## config.mk

```make
export PLATFORM = asap7
export DESIGN_NAME = instr_fetch_unit_flat
export DESIGN_NICKNAME = d
export VERILOG_FILES = /design/src/rtl/instr_fetch_unit_if.sv /design/src/rtl/instr_fetch_unit.sv /design/src/flat_wrapper.sv
export SDC_FILE = /design/constraint.sdc
export NUM_CORES = 1
export LEC_CHECK = 0
export ABC_AREA = 1
export BUFFER_PORTS_ARGS = -buffer_cell BUFx2_ASAP7_75t_R
export CORE_MARGIN = 1.5
export CORE_UTILIZATION = 45
export CORNER = TC
export CTS_BUF_LIST = BUFx16f_ASAP7_75t_R
export CTS_CLUSTER_SIZE = 25
export DETAILED_ROUTE_END_ITERATION = 12
export MAX_ROUTING_LAYER = M5
export PLACE_DENSITY = 0.75
export SLEW_MARGIN = 15
export SYNTH_ARGS = -nofsm -noshare
export SYNTH_HDL_FRONTEND = slang
export SYNTH_SLANG_ARGS = --single-unit
```

## constraint.sdc

```tcl
# times in ps, capacitances in fF
create_clock -name CLK -period 290 [get_ports CLK]
set_input_delay 14.5 -clock CLK [delete_from_list [all_inputs] [get_ports CLK]]
set_output_delay 14.5 -clock CLK [all_outputs]
set_load 5 [all_outputs]
```

## src/rtl/instr_fetch_unit_if.sv

```systemverilog
// ---------------------------------------------------------------------------
// instr_fetch_unit_if
//   Bundle of the fetch unit's bus-side signals: the instruction-memory
//   req/ack channel, the redirect input from branch/jump resolution and the
//   valid/ready channel toward decode.
//
//   modport master : the fetch unit itself
//   modport slave  : the environment (instruction memory + decode + branch)
//
//   Signals
//     imem_req    fetch request (fetch unit -> memory)
//     imem_addr   word address of the request, stable while imem_req is high
//     imem_ack    request completes this cycle (memory -> fetch unit)
//     imem_rdata  instruction word, valid with imem_req & imem_ack
//     redirect    one-cycle pulse, branch/jump taken
//     redirect_pc new fetch word address, valid with redirect
//     instr_valid head entry valid (fetch unit -> decode)
//     instr       instruction word at the head
//     instr_pc    word address of instr
//     instr_ready decode accepts the head entry this cycle
// ---------------------------------------------------------------------------
interface instr_fetch_unit_if;
    logic        imem_req;
    logic [31:0] imem_addr;
    logic        imem_ack;
    logic [31:0] imem_rdata;
    logic        redirect;
    logic [31:0] redirect_pc;
    logic        instr_valid;
    logic [31:0] instr;
    logic [31:0] instr_pc;
    logic        instr_ready;

    modport master (
        output imem_req, imem_addr, instr_valid, instr, instr_pc,
        input  imem_ack, imem_rdata, redirect, redirect_pc, instr_ready
    );

    modport slave (
        input  imem_req, imem_addr, instr_valid, instr, instr_pc,
        output imem_ack, imem_rdata, redirect, redirect_pc, instr_ready
    );
endinterface

```

## src/rtl/instr_fetch_unit.sv

```systemverilog
// ---------------------------------------------------------------------------
// instr_fetch_unit
//   Prefetching instruction-fetch front end. Owns the fetch PC (a word
//   address), issues one outstanding word read at a time to instruction
//   memory, buffers returned words with their PC in a DEPTH-entry FIFO and
//   hands them to decode over valid/ready. A redirect empties the FIFO and
//   restarts fetch at redirect_pc; if a request is still waiting for its ack
//   the unit holds it (FLUSH) and discards its data before switching.
//
//   Parameters
//     DEPTH   FIFO entries, power of two, 2..16
//
//   Ports
//     CLK     clock, rising edge
//     RESET   asynchronous active-low reset
//     startPC boot word address, sampled on the first edge out of reset
//     bus     instr_fetch_unit_if.master (imem req/ack, redirect, decode)
//
//   Optional feature (macro FETCH_BYPASS_EN)
//     When defined, a word acked while the FIFO is empty is presented to
//     decode in the same cycle straight from imem_rdata/imem_addr; if decode
//     takes it, it is never written into the FIFO. Suppressed in FLUSH and
//     in any cycle carrying a redirect. When undefined there is no
//     combinational path from imem_* to instr_*.
// ---------------------------------------------------------------------------
module instr_fetch_unit #(
    parameter int DEPTH = 4
) (
    input  logic                      CLK,
    input  logic                      RESET,
    input  logic [31:0]               startPC,
    instr_fetch_unit_if.master        bus
);

    localparam int AW = $clog2(DEPTH);
    localparam logic [AW:0] FULL = (AW+1)'(DEPTH);

    typedef enum logic [1:0] {
        S_BOOT  = 2'd0,
        S_RUN   = 2'd1,
        S_FLUSH = 2'd2
    } state_t;

    state_t      r_state, w_state_nxt;
    logic [31:0] r_fetch_pc, w_fetch_pc_nxt;
    logic [31:0] r_target, w_target_nxt;
    logic [AW:0] r_wptr, w_wptr_nxt;
    logic [AW:0] r_rptr, w_rptr_nxt;
    logic [AW:0] w_count;

    logic [31:0] r_pc_mem   [DEPTH];
    logic [31:0] r_word_mem [DEPTH];

    logic        w_req;
    logic        w_fetch_done;
    logic        w_fifo_valid;
    logic        w_pop;
    logic        w_push;
    logic        w_byp;

    // Extra pointer bit distinguishes full from empty.
    assign w_count      = r_wptr - r_rptr;
    assign w_fifo_valid = (r_wptr != r_rptr);

    // In FLUSH the stale request is held up until its ack arrives; in RUN a
    // request is only raised when there is room for its word. Count can only
    // drop while a request waits, so a raised request is never withdrawn.
    assign w_req        = (r_state == S_FLUSH) ||
                          ((r_state == S_RUN) && (w_count != FULL));
    assign w_fetch_done = w_req & bus.imem_ack;

`ifdef FETCH_BYPASS_EN
    assign w_byp = !w_fifo_valid && (r_state == S_RUN) && w_fetch_done &&
                   !bus.redirect;
`else
    assign w_byp = 1'b0;
`endif

    assign w_pop = w_fifo_valid & bus.instr_ready;

    // -----------------------------------------------------------------------
    // Outputs. Head data is gated with valid so that an empty FIFO shows 0
    // rather than whatever stale entry the read pointer lands on.
    // -----------------------------------------------------------------------
    assign bus.imem_req    = w_req;
    assign bus.imem_addr   = r_fetch_pc;
    assign bus.instr_valid = w_fifo_valid | w_byp;
    assign bus.instr       = w_byp        ? bus.imem_rdata :
                             w_fifo_valid ? r_word_mem[r_rptr[AW-1:0]] : 32'd0;
    assign bus.instr_pc    = w_byp        ? r_fetch_pc :
                             w_fifo_valid ? r_pc_mem[r_rptr[AW-1:0]] : 32'd0;

    // -----------------------------------------------------------------------
    // Next-state logic
    // -----------------------------------------------------------------------
    always_comb begin
        w_state_nxt    = r_state;
        w_fetch_pc_nxt = r_fetch_pc;
        w_target_nxt   = r_target;
        w_wptr_nxt     = r_wptr;
        w_rptr_nxt     = r_rptr;
        w_push         = 1'b0;

        unique case (r_state)
            S_BOOT: begin
                // First edge with reset released; redirect is not looked at.
                w_fetch_pc_nxt = startPC;
                w_state_nxt    = S_RUN;
            end

            S_RUN: begin
                if (bus.redirect) begin
                    // Empty the FIFO; a same-edge dequeue does not matter.
                    w_rptr_nxt   = r_wptr;
                    w_target_nxt = bus.redirect_pc;
                    if (w_req && !bus.imem_ack) begin
                        // Request in flight: keep it up, drop its data later.
                        w_state_nxt = S_FLUSH;
                    end else begin
                        // Nothing pending, or the ack lands now and is dropped.
                        w_fetch_pc_nxt = bus.redirect_pc;
                    end
                end else begin
                    if (w_fetch_done) begin
                        w_fetch_pc_nxt = r_fetch_pc + 32'd1;
                        // A bypassed word taken by decode never enters the FIFO.
                        w_push = !(w_byp && bus.instr_ready);
                    end
                    if (w_push) begin
                        w_wptr_nxt = r_wptr + 1'b1;
                    end
                    if (w_pop) begin
                        w_rptr_nxt = r_rptr + 1'b1;
                    end
                end
            end

            S_FLUSH: begin
                // FIFO is already empty here; only the target can change.
                if (bus.redirect) begin
                    w_target_nxt = bus.redirect_pc;
                end
                if (bus.imem_ack) begin
                    w_state_nxt    = S_RUN;
                    w_fetch_pc_nxt = bus.redirect ? bus.redirect_pc : r_target;
                end
            end

            default: begin
                w_state_nxt = S_BOOT;
            end
        endcase
    end

    // -----------------------------------------------------------------------
    // State registers
    // -----------------------------------------------------------------------
    always_ff @(posedge CLK or negedge RESET) begin
        if (!RESET) begin
            r_state    <= S_BOOT;
            r_fetch_pc <= 32'd0;
            r_target   <= 32'd0;
            r_wptr     <= '0;
            r_rptr     <= '0;
        end else begin
            r_state    <= w_state_nxt;
            r_fetch_pc <= w_fetch_pc_nxt;
            r_target   <= w_target_nxt;
            r_wptr     <= w_wptr_nxt;
            r_rptr     <= w_rptr_nxt;
        end
    end

    // FIFO storage: contents need no reset, visibility is set by the pointers.
    always_ff @(posedge CLK) begin
        if (w_push) begin
            r_pc_mem[r_wptr[AW-1:0]]   <= r_fetch_pc;
            r_word_mem[r_wptr[AW-1:0]] <= bus.imem_rdata;
        end
    end

endmodule

```

## src/flat_wrapper.sv

```systemverilog
// flat-port wrapper written by rule: the top's interface ports become plain ports
module instr_fetch_unit_flat 
#(
    parameter int DEPTH = 4
)
  (CLK, RESET, startPC, bus_imem_req, bus_imem_addr, bus_instr_valid, bus_instr, bus_instr_pc, bus_imem_ack, bus_imem_rdata, bus_redirect, bus_redirect_pc, bus_instr_ready);
  instr_fetch_unit_if bus_i ();
  input  logic CLK;
  input  logic RESET;
  input  logic [31:0] startPC;
  output wire logic [$bits(bus_i.imem_req)-1:0] bus_imem_req;
  output wire logic [$bits(bus_i.imem_addr)-1:0] bus_imem_addr;
  output wire logic [$bits(bus_i.instr_valid)-1:0] bus_instr_valid;
  output wire logic [$bits(bus_i.instr)-1:0] bus_instr;
  output wire logic [$bits(bus_i.instr_pc)-1:0] bus_instr_pc;
  input wire logic [$bits(bus_i.imem_ack)-1:0] bus_imem_ack;
  input wire logic [$bits(bus_i.imem_rdata)-1:0] bus_imem_rdata;
  input wire logic [$bits(bus_i.redirect)-1:0] bus_redirect;
  input wire logic [$bits(bus_i.redirect_pc)-1:0] bus_redirect_pc;
  input wire logic [$bits(bus_i.instr_ready)-1:0] bus_instr_ready;
  assign bus_imem_req = bus_i.imem_req;
  assign bus_imem_addr = bus_i.imem_addr;
  assign bus_instr_valid = bus_i.instr_valid;
  assign bus_instr = bus_i.instr;
  assign bus_instr_pc = bus_i.instr_pc;
  assign bus_i.imem_ack = bus_imem_ack;
  assign bus_i.imem_rdata = bus_imem_rdata;
  assign bus_i.redirect = bus_redirect;
  assign bus_i.redirect_pc = bus_redirect_pc;
  assign bus_i.instr_ready = bus_instr_ready;
  instr_fetch_unit #(.DEPTH(DEPTH)) u_core (.CLK(CLK), .RESET(RESET), .startPC(startPC), .bus(bus_i));
endmodule
```

---- Yosys cells after proc, flatten, opt, wreduce, memory -nomap -nowiden ----
Memory sizes are Yosys's and may differ from the RTL's.
Cells that the tools add are included.
word-level totals
  word-level logic and storage cells ...... 56
  flip-flop bits (word level) ............. 72
  memories kept ........................... 2
  input bits .............................. 101
  RAM bits ................................ 256
  output and inout port bits .............. 98
memories
  memory             depth  width  read ports  clocked after Yosys merged registers in  write ports  line                    text
  u_core.r_pc_mem    4      32     1           0                                        1            instr_fetch_unit.sv:51  logic [31:0] r_pc_mem [DEPTH];
  u_core.r_word_mem  4      32     1           0                                        1            instr_fetch_unit.sv:52  logic [31:0] r_word_mem [DEPTH];
cells by class
  equality and inequality tests ........... 9
  mux-type cells .......................... 21
  bitwise operators ....................... 3
  add/sub/neg operators ................... 4
  reductions and logical operators ........ 12
operator list
  kind                                                   count
  two-way mux 32 bit                                     7
  one-hot mux 32 bit (3 select lines)                    1
  adder 32 x 1 -> 32 bit, second input constant          1
  two-way mux 1 bit                                      7
  adder 3 x 1 -> 3 bit, second input constant            2
  two-way mux 2 bit                                      3
  two-way mux 3 bit                                      2
  inequality test 2 bit, second input constant           3
  inequality test 3 bit, second input constant           2
  one-hot mux 2 bit (3 select lines)                     1
  AND reduction 3 bit                                    2
  AND reduction 4 bit                                    1
  inequality test 3 x 2 -> 1 bit, second input constant  1
  inequality test 3 bit                                  1
  nonzero test 3 bit                                     1
  subtractor 3 bit                                       1
  AND 1 bit                                              2
  == test 2 x 1 -> 1 bit, second input constant          1
  == test 2 bit, second input constant                   1
  logical AND 1 bit                                      2
  logical NOT 2 bit                                      1
  AND reduction 2 bit                                    1
  nonzero test 2 bit                                     1
  OR reduction 2 bit                                     1
  other kinds (3)                                        3

---- Longest topological paths before layout ----
Gate-level depths: netlist of run 1.
  depth in word-level cells ............... 12
  depth in mapped cells ................... 12
  mapped depth without buffers ............ 10

---- Least setup slack after synthesis of run 1 ----
Ideal clock, no wire load.
  path kind ............................... flip-flop to flip-flop
  start ................................... reg u_core.r_rptr[1]
  end ..................................... reg u_core.r_fetch_pc[11], in the netlist u_core.bus.imem_addr[11]
  stages on the path, launching flop included .. 12
  arrival ................................. 310.2 ps
  library setup time ...................... 22.3 ps
  buffers on the path ..................... 2
  slack ................................... -42.5 ps
  period minus slack after synthesis ...... 332.5 ps
  data required time ...................... 267.7 ps
  path through ............................ DFFASRHQNx1 -> INVx2 -> NOR2x1 -> AOI21x1 -> NOR2x1 -> NOR2x1 -> AOI21x1 -> BUFx4f -> NAND2x2 -> BUFx3 -> NAND2x1 -> NAND2x1
on the way
  cells in the longest elaborated chain, start to end .. 7
RTL lines
  element                                                                            line                                             text
  from (decl)                                                                        instr_fetch_unit.sv:48                           logic [AW:0] r_rptr, w_rptr_nxt;
  from (signal assigned)                                                             instr_fetch_unit.sv:170                          r_rptr <= w_rptr_nxt;
  subtractor 3 bit *                                                                 instr_fetch_unit.sv:62                           assign w_count = r_wptr - r_rptr;
  inequality test 3 bit *                                                            instr_fetch_unit.sv:69                           ((r_state == S_RUN) && (w_count != FULL));
  logical AND 1 bit *                                                                instr_fetch_unit.sv:69
  logical OR 1 bit *                                                                 instr_fetch_unit.sv:68                           assign w_req = (r_state == S_FLUSH) ||
  AND 1 bit or logical AND 1 bit (tied branches)                                     instr_fetch_unit.sv:70, instr_fetch_unit.sv:116
  inequality test 3 x 2 -> 1 bit (no line) or inequality test 3 bit (tied branches)  -
  AND reduction 4 bit (no line) *                                                    -
  to (signal assigned)                                                               instr_fetch_unit.sv:167                          r_fetch_pc <= w_fetch_pc_nxt;
  to (decl)                                                                          instr_fetch_unit.sv:45                           logic [31:0] r_fetch_pc, w_fetch_pc_nxt;
Mark *: on every way between the ends. The rest lies on a longest branch, timed or not.
A chain may end at the register's enable or synchronous reset.

---- Worst setup path after layout of run 1 ----
  start ................................... reg u_core.r_rptr[0]
  end ..................................... out bus_instr_pc[15]
on the way
  cells in the longest elaborated chain, start to end .. 2
RTL lines
  element                                                            line                    text
  memory read (4 x 32 bit) or inequality test 3 bit (tied branches)  -
  two-way mux 32 bit *                                               instr_fetch_unit.sv:91  w_fifo_valid ? r_pc_mem[r_rptr[AW-1:0]] : 32'd0;
  to (decl)                                                          flat_wrapper.sv:15      output wire logic [$bits(bus_i.instr_pc)-1:0] bus_instr_pc;
Marks and branches as above.

==> results of run 1 <==
-- through the flow --
stage | cells | TNS, ps | util (%) | power (uW) | area, sq um
detailed placement | 2944 | -6885 | 48.7 | 9380 | 343
global placement | 2944 | -5122 | 48.7 | 9290 | 343
global route | 3218 | -24970 | 54.9 | 11700 | 386
floorplan | 2566 | -9500 | - | 8180 | 325
finish | 3218 | -19624 | 54.9 | 11400 | 386
CTS | 3180 | -19783 | 53.5 | 11100 | 377
-- layer usage --
| metal | up-vias | wire length, microns | track usage (%) |
|---|---|---|---|
| M7 | - | 0 | - |
| M6 | 0 | 0 | - |
| M5 | 0 | 166 | 1.53 |
| M2 | 12834 | 2780 | 23.2 |
| M1 | 8904 | - | - |
| M3 | 1396 | 4060 | 22.1 |
| M4 | 168 | 755 | 1.78 |
-- logic make-up after synthesis --
family                    count (synthesis)
other                                     1
buffers and inverters                   571
DFF                                     328
AOI/OAI and AO/OA                       709
and+or+nand+nor                         880
xor gates and xnor gates                  6
-- state kept, by name (all words and copies together) (netlist names) --
register,cells
u_core.bus.imem_addr,32
u_core.r_rptr,3
u_core.r_word_mem,128
u_core.r_pc_mem,128
u_core.r_wptr,3
u_core.r_target,32
u_core.r_state,2
-- Yosys cell counts, types with 2 or more instances --
| master | number | area, sq um |
|---|---|---|
| AND2x2 | 35 | 3.06 |
| AND3x1 | 18 | 1.57 |
| AO21x1 | 65 | 5.69 |
| AO221x1 | 2 | 0.292 |
| AO22x1 | 67 | 8.79 |
| AOI211x1 | 3 | 0.525 |
| AOI21x1 | 58 | 6.77 |
| AOI221x1 | 4 | 0.816 |
| AOI22x1 | 3 | 0.437 |
| BUFx12f | 22 | 5.77 |
| BUFx2 | 145 | 10.6 |
| BUFx3 | 30 | 2.62 |
| BUFx4 | 15 | 1.53 |
| BUFx4f | 2 | 0.233 |
| BUFx6f | 11 | 1.60 |
| DFFASRHQNx1 | 72 | 27.3 |
| DFFHQNx1 | 256 | 74.6 |
| INVx1 | 337 | 14.7 |
| INVx2 | 6 | 0.350 |
| INVx4 | 2 | 0.175 |
| NAND2x1 | 388 | 33.9 |
| NAND2x2 | 6 | 0.875 |
| NAND3x1 | 283 | 45.4 |
| NOR2x1 | 107 | 9.36 |
| NOR2x2 | 3 | 0.437 |
| NOR3x1 | 19 | 3.05 |
| OA21x2 | 213 | 21.7 |
| OAI21x1 | 293 | 34.2 |
| OR3x1 | 19 | 1.66 |
| XNOR2x2 | 2 | 0.321 |
| XOR2x2 | 4 | 0.642 |
-- layout by cell type (no fill, tap or decap), drive strengths merged --
cell / instances
AND2: 36
AND3: 18
AO21: 65
AO22: 67
AO221: 2
AOI21: 58
AOI211: 3
AOI22: 3
AOI221: 4
BUF: 616
DFFASRHQN: 72
DFFHQN: 256
INV: 361
NAND2: 394
NAND3: 283
NOR2: 110
NOR3: 19
OA21: 213
OA22: 1
OAI21: 293
OR2: 1
OR3: 19
TIEHI: 72
XNOR2: 2
XOR2: 4
-- critical path: stages (launching register included) --
cell and delay (ps):
DFFASRHQNx1 75, BUFx6f 26, NAND2x2 9, AND2x4 20
NAND2x2 13, BUFx6f 20, NOR2x2 12, INVx6 21
BUFx6f 28, OA21x2 30, BUFx6f 22
-- layout make-up --
class	count	area [sq um]	area share, %
clock buffer	21	6.74	1.74
clock inverter	15	0.919	0.238
inverter	346	15.6	4.03
multi-input combinational	1595	182	47.1
sequential	328	102	26.4
tap	246	7.17	1.86
tie	72	3.15	0.815
timing repair buffer	595	69.0	17.9
-- how the worst max path moves through the flow --
stage,from,end,slack (ps),cells past startpoint
6_report,u_core.r_rptr[0],bus_instr_pc[15],-85,10
5_1_grt,u_core.r_rptr[0],bus_instr_pc[13],-101,10
4_1_cts,u_core.r_rptr[0],bus_instr_pc[14],-85,10
3_5_place_dp,u_core.r_rptr[0],u_core.r_pc_mem[3][5],-28,11
3_3_place_gp,u_core.r_rptr[0],u_core.r_pc_mem[3][7],-24,11
2_1_floorplan,u_core.r_rptr[1],u_core.r_pc_mem[0][0],-37,10
-- power by group through the flow --
stage          clock (uW)  sequential, uW  combinational, uW
4_1_cts              1010            2780               7320
2_1_floorplan           0            2800               5380
3_5_place_dp            0            2830               6550
5_1_grt              1050            2810               7870
6_report             1010            2780               7570
3_3_place_gp            0            2820               6480
-- what timing repair did --
| item | 4_1_cts | 5_1_grt |
|---|---|---|
| endpoints found under the setup margin | 361 | 362 |
| pin swaps | 16 | 32 |
| resized for setup | 269 | 106 |
| hold buffers | 160 | 0 |
| hold endpoints to repair | 266 | 0 |
| setup buffers | 16 | 20 |
| gates cloned | 24 | 23 |
==> flow_summary.json, run 1 <==
{
  "status": "complete, but fails checks",
  "drt-total-wl_microns": 7760,
  "coreArea_sq_um": 704,
  "wl_per_cell_microns": 2.41,
  "drc": 0,
  "crit_fanout": 10,
  "nFillCells": 3163,
  "ys_seq_elements": 328,
  "fin_worst_skew_ps": 8.72,
  "switchingPower_uw": 5190,
  "portBuffers": 198,
  "crit_type": "reg -> out",
  "violations": "negative setup slack",
  "cts_buffer_depth": 3,
  "p_per_area_nw_per_um2": 29400,
  "synth_adder_area_share_pct": 0,
  "htree_levels": 1,
  "hold_violations": 0,
  "end_kind": "primary output",
  "diodes": 0,
  "die_h_microns": 29.6,
  "min_from": "startPC[30]",
  "ff2ff_setup_slack_ps": -60,
  "areaGrowthSynthToFinish_pct": 20.9,
  "globalRouteTotalUtil_pct": 13.1,
  "cts_tree": "done",
  "initial_core_util_pct": 45.4,
  "synth_flop_cell": "DFFHQNx1",
  "layout.nets": 3059,
  "switching_share_pct": 45.7,
  "setup_viol": 361,
  "first_pass_iters": 4,
  "drv_cap": 0,
  "power_report.internal_total_uw": 6170,
  "synth_area_per_cell_sq_um": 0.128,
  "tightest_slew_ps": 175,
  "fmax_mhz": 2670,
  "numCtsBuffers": 20,
  "synth_xor_area_share_pct": 0.301,
  "overflow": 0,
  "vdd.ir_drop.worst_mv": 13.6,
  "hp-class": "in -> reg",
  "setup_ws_ps": -84.5,
  "synth_comb_area_leader": "simple AND/OR/NAND/NOR gates",
  "ant_nets": 0,
  "netlist_instances": 2495,
  "finalCritPeriodShare_pct": 129,
  "clockRootBuffer": "BUFx16f",
  "pwr-share-clk_pct": 8.9,
  "cp.arrival_ps": 360,
  "p_leak_uw": 0.338,
  "synth-compound-area-share_pct": 24.8,
  "power_frac_seq_pct": 24.5,
  "reg2reg_depth": 14,
  "hpwl_microns": 5190,
  "chipWidth_microns": 29.6,
  "finalWeightedCongestion": 0.597,
  "cp.required_ps": 276,
  "netlist-cell-type-count": 36,
  "clkSlewWorstSetupHoldPaths_ps": 19,
  "drv_slew": 0,
  "grt_pass1_wl_microns": 11600,
  "drt_iter0_markers": 350,
  "rsz0062_at_grt": "true",
  "pre_cts_ws_ps": -28.3,
  "comb_power_share_pct": 66.6,
  "clock_latency_ps": 77,
  "netlist_area_sq_um": 320,
  "ys.warnings.count": 1,
  "start_kind": "flip-flop",
  "io_pins": 199,
  "holdPathEnd": "u_core.bus.imem_addr[30]",
  "synthSimpleGateAreaFrac_pct": 31.2,
  "maxSlewHeadroom_pct": 45.4,
  "yosysSeqAreaShare_pct": 31.9,
  "async_flop_share_pct": 22.0,
  "die-area_sq_um": 879,
  "fin_crit_ps": 375,
  "hold_path_depth": 6,
  "drive_gt1_share_pct": 31.4,
  "via_count": 23302,
  "hold_slack_ps": 6.10,
  "crit-reg2reg-launch": "u_core.r_rptr[0]",
  "rows": 98,
  "reg2reg_to": "u_core.r_pc_mem[1][30]",
  "avgViaCountPerCell": 7.24,
  "grt_pass1_vias": 21673,
  "cts.sinks": 328,
  "grt_max_degree": 67
}
Note: power is estimated with default switching activity, not from simulation.
==> run 2: changes to the inputs <==
--- a/config.mk
+++ b/config.mk
@@ -15,6 +15,7 @@
 export DETAILED_ROUTE_END_ITERATION = 12
 export MAX_ROUTING_LAYER = M5
 export PLACE_DENSITY = 0.75
+export SETUP_SLACK_MARGIN = 5.0
 export SLEW_MARGIN = 15
 export SYNTH_ARGS = -nofsm -noshare
 export SYNTH_HDL_FRONTEND = slang
==> run 2 against run 1 <==
Net effect: the run still ends with negative setup slack unresolved; clock-buffer cell count grew 1; final area grew 0.15%; non-clock buffer count grew 5; sequential power is essentially flat; fmax grew 3.4%; first-iteration DRC count grew 15%; critical endpoint unchanged; highest routed layer unchanged.
==> flow_summary.json, run 2 (synthesized netlist as in run 1, its figures left out) <==
{
  "diodes": 0,
  "drv_cap": 0,
  "grt_max_degree": 67,
  "overflow": 0,
  "via_count": 23329,
  "die_h_microns": 29.6,
  "max_stage_delay_ps": 60,
  "crit_type": "reg -> out",
  "die-area_sq_um": 879,
  "final_common_cell": "NAND2x1",
  "drt-total-wl_microns": 7820,
  "portBuffers": 198,
  "hold_path_depth": 6,
  "cts_tree": "done",
  "wl_per_cell_microns": 2.43,
  "grt_pass1_wl_microns": 11900,
  "ant_nets": 0,
  "numCtsBuffers": 21,
  "globalRouteTotalUtil_pct": 13.5,
  "hpwl_microns": 5250,
  "start_kind": "flip-flop",
  "critical_path.top_delay_family": "buffers and inverters",
  "initial_core_util_pct": 45.4,
  "setup_tns_ps": -19418,
  "ff2ff_setup_slack_ps": -62,
  "cts_buffer_depth": 3,
  "cp.arrival_ps": 348,
  "layout_common_cells": "NAND2x1 (382), INVx1 (335), OAI21x1 (293), BUFx2 (290), NAND3x1 (282)",
  "drc": 0,
  "hp-class": "in -> reg",
  "setup_viol": 373,
  "first_pass_iters": 4,
  "drive_gt1_share_pct": 31.2,
  "htree_levels": 1,
  "maxSlewHeadroom_pct": 41.4,
  "vdd.ir_drop.worst_mv": 15.8,
  "crit-reg2reg-launch": "u_core.r_rptr[0]",
  "fin_util_pct": 54.9,
  "setup_ws_ps": -72.1,
  "p_leak_uw": 0.340,
  "clockRootBuffer": "BUFx16f",
  "reg2reg_to": "u_core.r_word_mem[2][27]",
  "violations": "negative setup slack",
  "cts.sinks": 328,
  "cp.buffers_inverters": 5,
  "fin_crit_ps": 362,
  "io_pins": 199,
  "fmax_mhz": 2760,
  "coreArea_sq_um": 704,
  "hold_slack_ps": 6.24,
  "rsz0062_at_grt": "true",
  "areaGrowthSynthToFinish_pct": 21.1,
  "cpMaxStageDelayCell": "DFFASRHQNx1",
  "tightest_slew_ps": 188,
  "crit_fanout": 7,
  "status": "complete, but fails checks",
  "cp.required_ps": 276,
  "end_kind": "primary output",
  "chipWidth_microns": 29.6,
  "pre_cts_ws_ps": -42.1,
  "fin_worst_skew_ps": 8.94,
  "layout.nets": 3066,
  "place_inst": 2953,
  "grt_pass1_vias": 21752,
  "hold_violations": 0,
  "rows": 98,
  "clock_latency_ps": 76,
  "finalCritPeriodShare_pct": 125,
  "clkSlewWorstSetupHoldPaths_ps": 18,
  "holdPathEnd": "u_core.bus.imem_addr[30]",
  "fin_cells": 3224,
  "avgViaCountPerCell": 7.24,
  "min_from": "startPC[30]",
  "path_cells": "BUFx3 -> BUFx6f -> NAND2x2 -> AND2x4 -> NAND2x2 -> NOR2x2 -> INVx6 -> BUFx12f -> OA21x2 -> BUFx6f",
  "nFillCells": 3173,
  "p_per_area_nw_per_um2": 29500,
  "finalWeightedCongestion": 0.625,
  "critPathLaunch": "u_core.r_rptr[0]",
  "drv_slew": 0,
  "drt_iter0_markers": 401,
  "reg2reg_depth": 14
}
[run 2: changes by cell type in the layout (fill, tap and decap cells not counted), sizes merged]
cell / change
INV: -1
CKINVDC: +1
BUF: +6
[run 2: layout make-up]
cell class	count	area, sq um	share of cell area (%)
Clock inverter	14	1.11	0.286
Multi-Input combinational cell	1595	181	46.8
Sequential cell	328	102	26.3
Inverter	346	15.6	4.02
Timing Repair inverter	1	0.0875	0.0226
Tie cell	72	3.15	0.814
Tap cell	246	7.17	1.85
Timing Repair Buffer	600	70.0	18.1
Clock buffer	22	7.06	1.82
[run 2: worst max path at each step]
stage | endpoint | depth (start not counted)
detailed placement | u_core.r_word_mem[2][20] | 9
CTS | bus_instr_pc[13] | 10
finish | bus_instr_pc[15] | 10
global placement | u_core.r_word_mem[2][18] | 9
global route | bus_instr_pc[15] | 10
floorplan | u_core.r_pc_mem[3][29] | 11
[run 2: stage by stage]
step	instance area, sq um	total power (uW)
4_1_cts	382	11300
3_3_place_gp	343	9300
5_1_grt	387	11800
3_5_place_dp	343	9390
2_1_floorplan	325	8190
6_report	387	11400
[run 2: layer usage]
layer	share of wire (%)	wire length [microns]	vias up	track usage [%]
M4	10	786	174	2.06
M6	0	0	0	-
M5	2.6	204	0	1.88
M7	0	0	-	-
M1	-	-	8925	-
M3	52	4030	1358	22.6
M2	36	2800	12872	23.3
[run 2: power breakdown]
part,switching (uW),internal [uW]
Clock,509,539
Combinational,4400,3200
Sequential,280,2500
[run 2: worst register-to-register path: cells and delay by family, from the launching register on]
kind | cells | stage delay, ps
AOI/OAI and AO/OA | 2 | 28
DFF | 1 | 61
and+or+nand+nor | 6 | 96
buffers and inverters | 6 | 152
[run 2: what timing repair did]
item,in CTS,in global routing
cloned,37,12
endpoints found under the hold margin,218,0
pin swaps,5,4
hold buffers,158,0
endpoints found under the setup margin,362,391
resized for setup,341,58
setup buffers,25,3
==> run 3: changes to the inputs <==
--- a/config.mk
+++ b/config.mk
@@ -14,7 +14,7 @@
 export CTS_CLUSTER_SIZE = 25
 export DETAILED_ROUTE_END_ITERATION = 12
 export MAX_ROUTING_LAYER = M5
-export PLACE_DENSITY = 0.75
+export PLACE_DENSITY = 0.73
 export SETUP_SLACK_MARGIN = 5.0
 export SLEW_MARGIN = 15
 export SYNTH_ARGS = -nofsm -noshare
==> constraint.sdc (replaced) <==
# times in ps, capacitances in fF
create_clock -name CLK -period 346 [get_ports CLK]
set_input_delay 17.3 -clock CLK [delete_from_list [all_inputs] [get_ports CLK]]
set_output_delay 17.3 -clock CLK [all_outputs]
set_load 5 [all_outputs]
==> run 3 against run 2 <==
Net effect: the run still ends with negative setup slack unresolved; highest routed layer unchanged; combinational power fell by 18%; clock-buffer cell count unchanged; first-iteration DRC count is 1.5% lower; worst setup slack gained 42 ps; register-to-register slack improved by 32 ps; utilization barely moved; non-clock buffer count shrank 52; clock skew down 0.32 ps; clock power down 15%.
==> flow_summary.json, run 3 (synthesized netlist as in run 1, its figures left out) <==
{
  "drt-total-wl_microns": 7830,
  "clock_latency_ps": 76,
  "crit_type": "reg -> reg",
  "diodes": 0,
  "fin_crit_ps": 376,
  "avgViaCountPerCell": 7.30,
  "status": "complete, but fails checks",
  "switching_share_pct": 46.8,
  "clockRootBuffer": "BUFx16f",
  "hold_slack_ps": 3.99,
  "cp.buffers_inverters": 6,
  "fmax_mhz": 2660,
  "htree_levels": 1,
  "setup_viol": 351,
  "initial_core_util_pct": 45.4,
  "numCtsBuffers": 21,
  "fin_worst_skew_ps": 8.62,
  "end_kind": "flip-flop",
  "clkSlewWorstSetupHoldPaths_ps": 19,
  "power_report.internal_total_uw": 5040,
  "pre_cts_ws_ps": 0.508,
  "cts_buffer_depth": 3,
  "final_common_cell": "NAND2x1",
  "wl_per_cell_microns": 2.47,
  "cp.required_ps": 411,
  "drv_cap": 0,
  "critical_path.top_delay_family": "buffers and inverters",
  "pwr-share-clk_pct": 9.5,
  "crit_fanout": 7,
  "finalWeightedCongestion": 0.637,
  "cpMaxStageDelayCell": "DFFASRHQNx1",
  "layout_common_cells": "NAND2x1 (387), INVx1 (334), BUFx2 (298), OAI21x1 (293), DFFHQNx1 (256)",
  "drive_gt1_share_pct": 32.1,
  "hpwl_microns": 5010,
  "tightest_slew_ps": 222,
  "rsz0062_at_grt": "true",
  "rows": 98,
  "globalRouteTotalUtil_pct": 12.7,
  "hold_violations": 0,
  "grt_pass1_vias": 20866,
  "drt_iter0_markers": 395,
  "areaGrowthSynthToFinish_pct": 21.2,
  "portBuffers": 198,
  "die-area_sq_um": 879,
  "overflow": 0,
  "drv_slew": 0,
  "io_pins": 199,
  "comb_power_share_pct": 65.9,
  "placed_area_sq_um": 334,
  "start_kind": "flip-flop",
  "cts.sinks": 328,
  "cts_tree": "done",
  "stdcell_area_sq_um": 387,
  "setup_ws_ps": -30.4,
  "maxSlewHeadroom_pct": 30.6,
  "violations": "negative setup slack",
  "ant_nets": 0,
  "layout.nets": 3015,
  "die_h_microns": 29.6,
  "vdd.ir_drop.worst_mv": 12.0,
  "max_stage_delay_ps": 74,
  "power_frac_seq_pct": 24.6,
  "grt_max_degree": 67,
  "chipWidth_microns": 29.6,
  "cp.arrival_ps": 442,
  "path_cells": "BUFx10 -> NAND2x2 -> AND2x4 -> NAND2x2 -> BUFx3 -> BUFx6f -> OAI21x1 -> AOI21x1 -> BUFx6f -> BUFx12f -> BUFx16f -> NAND3x2 -> NAND2x1",
  "p_per_area_nw_per_um2": 24500,
  "p_leak_uw": 0.327,
  "switchingPower_uw": 4440,
  "nFillCells": 3187,
  "place_inst": 2886,
  "via_count": 23177,
  "grt_pass1_wl_microns": 11300,
  "first_pass_iters": 4,
  "finalCritPeriodShare_pct": 109,
  "hp-class": "in -> reg",
  "drc": 0,
  "coreArea_sq_um": 704,
  "fin_cells": 3174
}
[run 3: metrics by stage]
step                      setup TNS, ps  power [uW]  util (%)
after detailed placement              0        7610      47.5
final                             -5121        9480      55.0
after floorplan                       0        6780         -
after global routing              -8558        9800      55.0
after global placement                0        7540      47.5
after CTS                         -1200        8880      51.3
[run 3: power groups by stage]
stage	Combinational [uW]	Clock, uW	Sequential, uW
floorplan	4430	0	2350
detailed placement	5220	0	2380
global placement	5170	0	2370
CTS	5650	901	2340
finish	6250	897	2330
global route	6510	932	2360
[run 3: metal layers]
layer | track usage [%] | up-vias | wire [microns] | part of all wire (%)
M1 | - | 8764 | - | -
M2 | 23.1 | 12805 | 2840 | 36
M3 | 21.0 | 1452 | 4030 | 51
M4 | 1.77 | 156 | 819 | 10
M5 | 1.38 | 0 | 144 | 1.8
M6 | - | 0 | 0 | 0
M7 | - | - | 0 | 0
[run 3: worst paths after layout]
check / startpoint / endpoint / slack, ps / cells past startpoint
setup / recovery: u_core.r_rptr[1] / u_core.r_word_mem[3][7] / -30 / 13
max in group asynchronous: RESET / u_core.r_target[0] / 256 / 5
setup reg to reg: u_core.r_rptr[1] / u_core.r_word_mem[3][7] / -30 / 13
hold / removal: bus_instr_ready / u_core.r_rptr[0] / 4 / 5
min in group asynchronous: RESET / u_core.r_wptr[2] / 16 / 5
hold reg to reg: u_core.r_pc_mem[2][22] / u_core.r_pc_mem[2][22] / 59 / 3
[run 3: layout make-up]
type	instances	area [sq um]	share of cell area, %
repair inverters	1	0.0875	0.0226
inverters	346	15.6	4.03
multi-input cells	1596	190	48.9
clock inverters	15	1.59	0.410
well taps	246	7.17	1.85
tie cells	72	3.15	0.813
flip-flops and latches	328	102	26.3
clock buffers	22	7.06	1.82
repair buffers	548	61.2	15.8
[run 3: timing repair]
item                                    in CTS  in global routing
resized for setup                          160                293
hold buffers                               161                  0
hold endpoints to repair                   222                  0
pin swaps                                    1                 35
gates cloned                                 7                 31
setup buffers                               14                 38
endpoints found under the setup margin     144                321
[run 3: tightest hold or removal path: cells and delay by family]
kind                   cells  cell delay [ps]
AOI/OAI and AO/OA          1               17
buffers and inverters      1               19
and+or+nand+nor            3               39
